File: config.mk
export PLATFORM = asap7
export DESIGN_NAME = adder_arbiter
export DESIGN_NICKNAME = d
export VERILOG_FILES = /design/src/rtl/adder_arbiter.sv
export SDC_FILE = /design/constraint.sdc
export NUM_CORES = 1
export LEC_CHECK = 0
export CAP_MARGIN = 15
export CORE_MARGIN = 1
export CORE_UTILIZATION = 47
export CORNER = WC
export CTS_BUF_LIST = BUFx8_ASAP7_75t_R BUFx16f_ASAP7_75t_R
export DETAILED_ROUTE_END_ITERATION = 16
export DONT_BUFFER_PORTS = 1
export PLACE_DENSITY = 0.67
export SLEW_MARGIN = 20
export SYNTH_ARGS = -nofsm -noshare
export SYNTH_HDL_FRONTEND = slang
export SYNTH_SLANG_ARGS = --single-unit
File: constraint.sdc
# times in ps, capacitances in fF
create_clock -name clk -period 586 [get_ports clk]
set_input_delay 58.6 -clock clk [delete_from_list [all_inputs] [get_ports clk]]
set_output_delay 58.6 -clock clk [all_outputs]
set_load 1 [all_outputs]
File: src/rtl/adder_arbiter.sv
// Two-requester arbiter in front of a shared external 16-bit adder: accept, add for one cycle, hold the result until consumed.
// Optional feature: define ADDER_ARB_ROUND_ROBIN_EN for round-robin arbitration; otherwise requester 0 has fixed priority.
module adder_arbiter (
  input  logic        clk,
  input  logic        reset,
  input  logic        req0_valid,
  input  logic [15:0] req0_a,
  input  logic [15:0] req0_b,
  input  logic        req1_valid,
  input  logic [15:0] req1_a,
  input  logic [15:0] req1_b,
  output logic        req0_ready,
  output logic        req1_ready,
  output logic        rsp0_valid,
  output logic        rsp1_valid,
  input  logic        rsp0_ready,
  input  logic        rsp1_ready,
  output logic [15:0] rsp_sum,
  output logic        rsp_cout,
  output logic [15:0] add_a,
  output logic [15:0] add_b,
  input  logic [15:0] add_sum,
  input  logic        add_cout,
  output logic        busy,
  output logic        grant
);

  typedef enum logic [1:0] {
    IDLE = 2'd0,
    ADD  = 2'd1,
    RESP = 2'd2
  } state_t;

  state_t      state, state_nxt;
  logic        winner;
  logic        any_valid;
  logic        accept;
  logic        rsp_ack;
  logic [15:0] res_sum;
  logic        res_cout;

  assign any_valid = req0_valid | req1_valid;

`ifdef ADDER_ARB_ROUND_ROBIN_EN
  logic last_grant;

  // On a tie the requester that was not served last wins; a lone valid always wins.
  assign winner = req1_valid & (~req0_valid | ~last_grant);

  always_ff @(posedge clk) begin
    if (reset)       last_grant <= 1'b1;
    else if (accept) last_grant <= winner;
  end
`else
  assign winner = req1_valid & ~req0_valid;
`endif

  // Only the granted requester's consumer can release the result bus.
  assign rsp_ack = grant ? rsp1_ready : rsp0_ready;

  // NOTE: every output of this block gets a default before the case, so no
  // path leaves a signal unassigned and no latch is inferred.
  always_comb begin
    state_nxt  = state;
    req0_ready = 1'b0;
    req1_ready = 1'b0;
    accept     = 1'b0;
    case (state)
      IDLE: begin
        if (any_valid && !reset) begin
          req0_ready = ~winner;
          req1_ready = winner;
          accept     = 1'b1;
          state_nxt  = ADD;
        end
      end
      ADD:     state_nxt = RESP;
      RESP:    if (rsp_ack) state_nxt = IDLE;
      default: state_nxt = IDLE;
    endcase
  end

  // NOTE: sequential state uses non-blocking assignments so every register
  // samples pre-edge values regardless of statement order.
  always_ff @(posedge clk) begin
    if (reset) begin
      state    <= IDLE;
      add_a    <= '0;
      add_b    <= '0;
      grant    <= 1'b0;
      res_sum  <= '0;
      res_cout <= 1'b0;
    end else begin
      state <= state_nxt;
      if (accept) begin
        add_a <= winner ? req1_a : req0_a;
        add_b <= winner ? req1_b : req0_b;
        grant <= winner;
      end
      if (state == ADD) begin
        res_sum  <= add_sum;
        res_cout <= add_cout;
      end
    end
  end

  // Response valids are masked by reset so an abandoned transaction never handshakes.
  assign rsp0_valid = (state == RESP) && !grant && !reset;
  assign rsp1_valid = (state == RESP) &&  grant && !reset;
  assign rsp_sum    = res_sum;
  assign rsp_cout   = res_cout;
  assign busy       = (state != IDLE);

endmodule

==> impl_metrics.ini, run 1 <==
[run_status]
status = finished clean

[floorplan]
core-area_um2 = 90.32
die_h_um = 11.62
die_w_um = 11.62
rows = 35
pin_count = 142
start_util_pct = 48.14
dieArea_um2 = 135.0

[worst_setup_path]
crit_path_end_kind = output pin
critPathRequiredTime_ps = 527
r2r-end = rsp_sum[4]
r2r_slack_ps = 219
crit_type = reg -> out
r2r_cells = 3
worst_ep_arrival_time_ps = 390
worstPathCellList = AND2x4 > OAI21x1 > BUFx3 > OR3x1 > INVx2
worstPathMaxFanout = 45
cp_slowest_stage_delay_ps = 94
critPathSlowestCell = BUFx3
worstReg2RegStart = state[1]
start_kind = register

[timing]
rsz0062_at_grt = no
final.min_clock_period_ps = 448.9
finalSetupViolations = 0
drv_slew = 0
setup_tns_ps = 0
max_slew_margin_pct = 35.46
finClkSkew_ps = 4.448
hold_viol = 0
tightest_slew_ps = 206.5
clock.fmax_ghz = 2.228
period_share_pct = 76.61
fin_ws_ps = 137.1

[route]
first_pass_iters = 4
drc = 0
drt_wl_total_um = 806
highest_layer = M5
wl_m2_um = 286
wl_per_cell_um = 2.167
wl_m3_um = 312
drt-initial-drc-count = 58
vias = 2689
drtAntennaViolNets = 0
m4_length_um = 110
routed_via_density = 7.228

[logic_synthesis]
synth_area_leaders = DFFHQNx1 (35%), OA211x2 (13%), AO21x1 (10%)
syn_nets = 450
synth_warnings = 1
syn_inst = 363
async_reset_ff_share_pct = 0
ys_seq_elements = 52
seq_area_frac_synth_pct = 34.88
synth_top_area_share_pct = 34.88
avgSynthCellArea_um2 = 0.1198
synth_area_leader_cell = DFFHQNx1
ys.flop_type = DFFHQNx1
syn-cell-area_um2 = 43.48
synth_cell_type_count = 21

[placed_design]
placed_cells = 362
dpl.hpwl_um = 575.4
io_buffers = 0
placed_cell_area_um2 = 37.32
pre_cts_ws_ps = 212.6
routabilityCongestion = 0.5254

[clock_network]
cts_tree = built
postCtsSetupRepairBufs = 0
clock-sinks = 52
ctsHoldBuffers = 2
cts.clk_slew.worst_paths_ps = 29
cts_root_buf = BUFx8
cts_buffer_depth = 2
cts_max_level = 2
clock_latency_ps = 70
cts_buffers = 5
cts_resized = 0

[finish]
layout_commonest_cell = INVx1
n_antenna_cell = 0
final_cell_mix = INVx1 (55), DFFHQNx1 (52), AO21x1 (50)
nNetsFinal = 388
multi_input_area_um2 = 17.09
ff_latch_area_um2 = 15.16
final_cells = 372
nFillCells = 458
drive_gt1_share_pct = 23.18
area_delta_synth_final_pct = -9.927
design_area_um2 = 39.16

[power_and_ir_drop]
power.density_nw_per_um2 = 5661
power_leakage_nw = 418.7
power.total_uw = 221.7
peakVddDrop_uv = 2106

[min_path]
min_path_type = in -> reg
whs_endpoint = state[1]
hold_depth = 2
min_from = reset

[grt]
grt_pass1_wl_um = 1211
grt_max_degree = 51
grt_overflow_total = 0
grt_usage_pct = 6.888
grt_pass1_vias = 2605

[run]
maxCapViolCount = 0
-- logic make-up (layout without fill, tap and decap cells) --
family          after synthesis  after routing  synth area share (%)
buf+inv                     135             74                 25.82
compound gates              102            102                 24.21
simple gates                 74             74                 15.09
flops                        52             52                 34.88
-- per-layer routing --
layer	global-route usage (%)	vias up
M7	0	-
M5	4.530	0
M6	0	0
M2	14.32	1346
M1	-	1021
M3	11.66	234
M4	3.902	88
-- flip-flops by register name (all words and copies together), names as in the netlist --
register,cells
add_a,16
rsp_sum,16
add_b,16
rsp_cout,1
grant,1
state,2
-- worst max-delay path by stage --
stage / to / from / cells after the start
global placement: req1_ready / state[0] / 5
detailed placement: req1_ready / state[0] / 5
CTS: req1_ready / state[0] / 5
finish: req1_ready / state[0] / 5
global route: req1_ready / state[0] / 5
floorplan: req1_ready / state[1] / 6
-- per-stage QoR --
| step | utilization (%) | hold WS (ps) |
|---|---|---|
| 4_1_cts | 43.36 | 6.246 |
| 6_report | 43.36 | 6.869 |
| 3_3_place_gp | 41.32 | 51.03 |
| 2_1_floorplan | - | 62.25 |
| 3_5_place_dp | 41.32 | 50.96 |
| 5_1_grt | 43.36 | 7.295 |
-- cell type report --
| cell class | instances | area share, % |
|---|---|---|
| clock buffer | 8 | 4.319 |
| inverter | 58 | 6.590 |
| multi-input combinational | 176 | 43.63 |
| sequential | 52 | 38.72 |
| tap | 70 | 5.212 |
| timing repair buffer | 8 | 1.526 |
-- Yosys cell counts (2+ instances only) --
cell	count
DFFHQNx1	52
AO21x1	50
OR3x1	3
BUFx12f	4
OA211x2	49
BUFx6f	30
NAND2x1	34
INVx1	56
AND3x1	32
BUFx3	4
BUFx2	38
INVx2	2
-- power breakdown --
part / total, mW / leakage [nW] / internal [mW] / switching, mW
Sequential: 0.103 / 146 / 0.0970 / 0.00562
Combinational: 0.0461 / 239 / 0.0226 / 0.0232
Clock: 0.0728 / 33.9 / 0.0453 / 0.0275
Total: 0.222 / 419 / 0.165 / 0.0564
-- worst max-delay path: cells and delay by family, from the launching register on --
family	cells	cell delay, ps
AO/OA/AOI/OAI	1	14
buffers and inverters	2	108
flip-flops	1	94
AND/OR/NAND/NOR	2	102
Note: power is estimated with default switching activity, not from simulation.
==> run 2, diff against run 1 <==
==> constraint.sdc (replaced) <==
# times in ps, capacitances in fF
create_clock -name clk -period 425 [get_ports clk]
set_input_delay 42.5 -clock clk [delete_from_list [all_inputs] [get_ports clk]]
set_output_delay 42.5 -clock clk [all_outputs]
set_load 1 [all_outputs]
==> run 2 against run 1 <==
Hold slack improved by 12 ps. Sequential share of layout area decreased by 0.98 points. Combinational power up 44%. Utilization grew 1.1 points. Largest cell class unchanged.
==> impl_metrics.ini, run 2 (synthesized netlist as in run 1, its figures left out) <==
[run_status]
status = finished clean

[power_and_ir_drop]
power.density_nw_per_um2 = 7008
peakVddDrop_uv = 1811
sw_frac_of_total_pct = 28.26
internal-power_uw = 201.6
combPwrFrac_pct = 23.5
power.total_uw = 281.6
pwr-share-clk_pct = 26.1
seq_power_share_pct = 50.3
switching_power_uw = 79.58
power_leakage_nw = 428.0

[min_path]
min_from = reset
hold_depth = 3
whs_endpoint = state[0]
min_path_type = in -> reg

[worst_setup_path]
r2r_slack_ps = 59
critPathRequiredTime_ps = 383
crit_path_end_kind = output pin
r2r_cells = 3
start_kind = register
crit_type = reg -> out
worstPathMaxFanout = 19
r2r-end = rsp_sum[3]
worstReg2RegStart = state[1]
startpoint = state[0]
worst_ep_arrival_time_ps = 336

[route]
wl_m2_um = 306
drtAntennaViolNets = 0
first_pass_iters = 4
drt_wl_total_um = 829
routed_via_density = 7.087
drt-initial-drc-count = 96
wl_per_cell_um = 2.109
drc = 0
wl_m3_um = 341
m4_length_um = 95
vias = 2785

[timing]
hold_viol = 0
finalSetupViolations = 0
setup_tns_ps = 0
holdWs_ps = 18.74
clock.fmax_ghz = 2.640
rsz0062_at_grt = no
max_slew_margin_pct = 32.15
finClkSkew_ps = 3.987
final.min_clock_period_ps = 378.7
tightest_slew_ps = 217.1
period_share_pct = 89.12
drv_slew = 0

[clock_network]
cts_buffer_depth = 2
cts_tree = built
cts.clk_slew.worst_paths_ps = 29
cts_root_buf = BUFx8
clock-sinks = 52
cts_max_level = 2
cts_buffers = 5
clock_latency_ps = 70
cts_resized = 0

[floorplan]
rows = 35
die_w_um = 11.62
core-area_um2 = 90.32
start_util_pct = 48.14
pin_count = 142
dieArea_um2 = 135.0
die_h_um = 11.62

[grt]
grt_max_degree = 51
grt_pass1_vias = 2740
grt_overflow_total = 0
grt_pass1_wl_um = 1269
grt_usage_pct = 7.251

[finish]
area_delta_synth_final_pct = -7.580
layout_commonest_cell = INVx1
nNetsFinal = 409
final_cell_mix = INVx1 (55), DFFHQNx1 (52), AO21x1 (50)
nFillCells = 455
drive_gt1_share_pct = 28.17
n_antenna_cell = 0

[run]
maxCapViolCount = 0

[placed_design]
dpl.hpwl_um = 584.3
io_buffers = 0
routabilityCongestion = 0.5278
==> run 2: cell types whose count changed in the layout (fill, tap and decap cells not counted), sizes merged <==
cell	change
INV	+3
BUF	+18
==> run 2: per-stage QoR <==
step	std cells	setup WS (ps)	utilization (%)	instance area, µm²
detailed placement	363	62.92	41.44	37.43
floorplan	363	83.07	-	43.48
finish	393	46.25	44.49	40.18
CTS	393	44.15	44.49	40.18
global placement	363	62.77	41.44	37.43
global route	393	30.38	44.49	40.18
==> run 2: power by group through the flow <==
| stage | sequential, mW | clock [mW] | combinational, mW |
|---|---|---|---|
| after floorplan | 0.145 | 0 | 0.0911 |
| after global placement | 0.146 | 0 | 0.0630 |
| after detailed placement | 0.146 | 0 | 0.0635 |
| after CTS | 0.142 | 0.0757 | 0.0668 |
| after global routing | 0.143 | 0.0781 | 0.0709 |
| final | 0.142 | 0.0736 | 0.0663 |
==> run 2: worst max path at each step <==
stage,end,slack [ps]
floorplan,req1_ready,83
global placement,rsp_sum[12],63
detailed placement,rsp_sum[9],63
CTS,rsp1_valid,44
global route,rsp1_valid,30
finish,rsp1_valid,46
==> run 2: timing repair <==
item	4_1_cts	5_1_grt
hold buffers	22	0
hold endpoints to repair	20	0
setup buffers	0	0
==> run 2: per-layer routing <==
metal  vias up  part of all wire [%]  GRT usage [%]
M1        1063                     -              -
M2        1431                    37          15.14
M3         206                    41          13.00
M4          85                    11          3.872
M5           0                    10          3.949
M6           0                     0              0
M7           -                     0              0
==> run 2: worst max-delay path, cell delays in order, from the launching register on <==
cell	delay, ps
DFFHQNx1	92
INVx1	26
BUFx2	63
OR4x1	64
INVx1	20
==> run 2: area by class of cell <==
cell class	count	area (µm²)	share of cell area, %
Timing Repair Buffer	29	2.158	5.370
Clock inverter	3	0.2770	0.6894
Tap cell	70	2.041	5.080
Multi-Input combinational cell	176	17.09	42.53
Clock buffer	5	0.8748	2.177
Inverter	58	2.581	6.422
Sequential cell	52	15.16	37.74
==> run 3, diff against run 2 <==
--- a/config.mk
+++ b/config.mk
@@ -12,7 +12,7 @@
 export CTS_BUF_LIST = BUFx8_ASAP7_75t_R BUFx16f_ASAP7_75t_R
 export DETAILED_ROUTE_END_ITERATION = 16
 export DONT_BUFFER_PORTS = 1
-export PLACE_DENSITY = 0.67
+export PLACE_DENSITY = 0.7
 export SLEW_MARGIN = 20
 export SYNTH_ARGS = -nofsm -noshare
 export SYNTH_HDL_FRONTEND = slang
==> constraint.sdc (replaced) <==
# times in ps, capacitances in fF
create_clock -name clk -period 330 [get_ports clk]
set_input_delay 33 -clock clk [delete_from_list [all_inputs] [get_ports clk]]
set_output_delay 33 -clock clk [all_outputs]
set_load 1 [all_outputs]
==> run 3 against run 2 <==
The flow now finishes with violations (negative setup slack). Sequential power is 29% higher. Utilization grew 1.4 points. Worst setup slack worse by 66 ps. Clock skew grew 0.53 ps. Clock power increased by 35%. Clock-buffer cell count increased by 1. First-iteration DRC count down 34%. Via count down 0.57%. Sequential share of layout area down 1.2 points. Register-to-register slack got worse by 59 ps. Combinational power increased by 40%.
==> impl_metrics.ini, run 3 (synthesized netlist as in run 1, its figures left out) <==
[worst_setup_path]
r2r_cells = 6
worst_ep_arrival_time_ps = 317
crit_path_end_kind = output pin
worstReg2RegStart = state[0]
critPathSlowestCell = DFFHQNx1
worstPathMaxFanout = 3
r2r_slack_ps = 0.5
r2r-end = add_a[15]
start_kind = register
worstPathCellList = AND2x4 > OAI21x1 > BUFx10 > OR3x1 > INVx2
crit_type = reg -> out
critPathRequiredTime_ps = 297
cp_slowest_stage_delay_ps = 92

[timing]
period_share_pct = 106.1
tightest_slew_ps = 85.86
clock.fmax_ghz = 2.857
final.min_clock_period_ps = 350.0
fin_ws_ps = -19.98
rsz0062_at_grt = yes
finClkSkew_ps = 4.521
finalSetupViolations = 3
hold_viol = 0
max_slew_margin_pct = 73.17
drv_slew = 0

[finish]
nNetsFinal = 417
ff_latch_area_um2 = 15.16
utilization_pct = 45.89
area_delta_synth_final_pct = -4.662
multi_input_area_um2 = 17.09
nFillCells = 453
n_antenna_cell = 0
layout_commonest_cell = INVx1
design_area_um2 = 41.45
final_cell_mix = INVx1 (54), DFFHQNx1 (52), AO21x1 (50)
drive_gt1_share_pct = 30.21

[power_and_ir_drop]
power.density_nw_per_um2 = 9027
power_leakage_nw = 454.0
power.total_uw = 374.2
peakVddDrop_uv = 2834

[clock_network]
cts_tree = built
cts_buffers = 5
clock_latency_ps = 70
cts.clk_slew.worst_paths_ps = 30
clock-sinks = 52
cts_buffer_depth = 2
cts_max_level = 2
cts_root_buf = BUFx8

[floorplan]
dieArea_um2 = 135.0
pin_count = 142
die_w_um = 11.62
core-area_um2 = 90.32
rows = 35
die_h_um = 11.62
start_util_pct = 48.14

[run]
maxCapViolCount = 0

[min_path]
min_from = reset
min_path_type = in -> reg
hold_depth = 3
whs_endpoint = state[0]

[placed_design]
routabilityCongestion = 0.5476
placed_cell_area_um2 = 37.91
pre_cts_ws_ps = 10.72
io_buffers = 0
dpl.hpwl_um = 610.7

[route]
wl_m2_um = 315
drt_wl_total_um = 860
first_pass_iters = 3
wl_m3_um = 355
drc = 0
routed_via_density = 6.905
m4_length_um = 97
drtAntennaViolNets = 0
drt-initial-drc-count = 63
wl_per_cell_um = 2.145
vias = 2769

[grt]
grt_overflow_total = 0
grt_pass1_wl_um = 1306
grt_usage_pct = 7.492
grt_max_degree = 40
grt_pass1_vias = 2830

[run_status]
failed_checks = negative setup slack
status = complete, but fails checks
-- run 3: cell types whose count changed in the layout (fill, tap and decap cells not counted) --
cell     before  now
BUFx12f       0    1
INVx6         1    0
BUFx2        26   27
BUFx5         0    2
INVx3         0    1
BUFx8         5    6
BUFx4f        0    1
BUFx6f        0    2
INVx1        55   54
BUFx10        0    1
-- run 3: worst max path at each step --
stage,depth (start not counted),startpoint,end
6_report,5,state[0],req1_ready
5_1_grt,5,state[0],req1_ready
4_1_cts,5,state[0],req1_ready
3_5_place_dp,4,state[1],rsp_sum[2]
3_3_place_gp,4,state[1],rsp_sum[1]
2_1_floorplan,6,state[1],req1_ready
-- run 3: what timing repair did --
action | 4_1_cts | 5_1_grt
hold buffers | 22 | 0
endpoints found under the setup margin | 3 | 36
gates cloned | 1 | 0
pin swaps | 2 | 1
endpoints found under the hold margin | 20 | 0
gates resized for setup | 6 | 6
setup buffers | 4 | 0
-- run 3: report_power, final --
part | switching, mW | internal, mW
sequential | 0.0100 | 0.172
clock | 0.0481 | 0.0510
combinational | 0.0444 | 0.0478
total | 0.103 | 0.271
-- run 3: per-stage QoR --
step | setup TNS (ps) | hold slack, ps | cells
6_report | -43.67 | 8.099 | 401
5_1_grt | -144.4 | 6.527 | 401
4_1_cts | -197.1 | 7.022 | 401
3_5_place_dp | 0 | 25.41 | 366
3_3_place_gp | 0 | 25.37 | 366
2_1_floorplan | -2.432 | 36.65 | 363
-- run 3: worst max-delay path: cells and delay by family (launching register included) --
family	cells	cell delay, ps
DFF	1	92
buffers and inverters	2	52
and+or+nand+nor	2	82
AOI/OAI and AO/OA	1	20
-- run 3: cell type report --
class                      instances  area share (%)
multi-input combinational        176           41.22
sequential                        52           36.58
timing repair buffer              37           8.055
inverter                          58           6.261
tap                               70           4.924
clock buffer                       6           2.533
clock inverter                     2          0.4221
-- run 3: routing by layer --
| layer | vias up | GRT usage, % | share of wire, % |
|---|---|---|---|
| M3 | 203 | 13.12 | 41 |
| M2 | 1398 | 15.79 | 37 |
| M6 | 0 | 0 | 0 |
| M1 | 1079 | - | - |
| M7 | - | 0 | 0 |
| M5 | 2 | 4.683 | 11 |
| M4 | 87 | 3.695 | 11 |
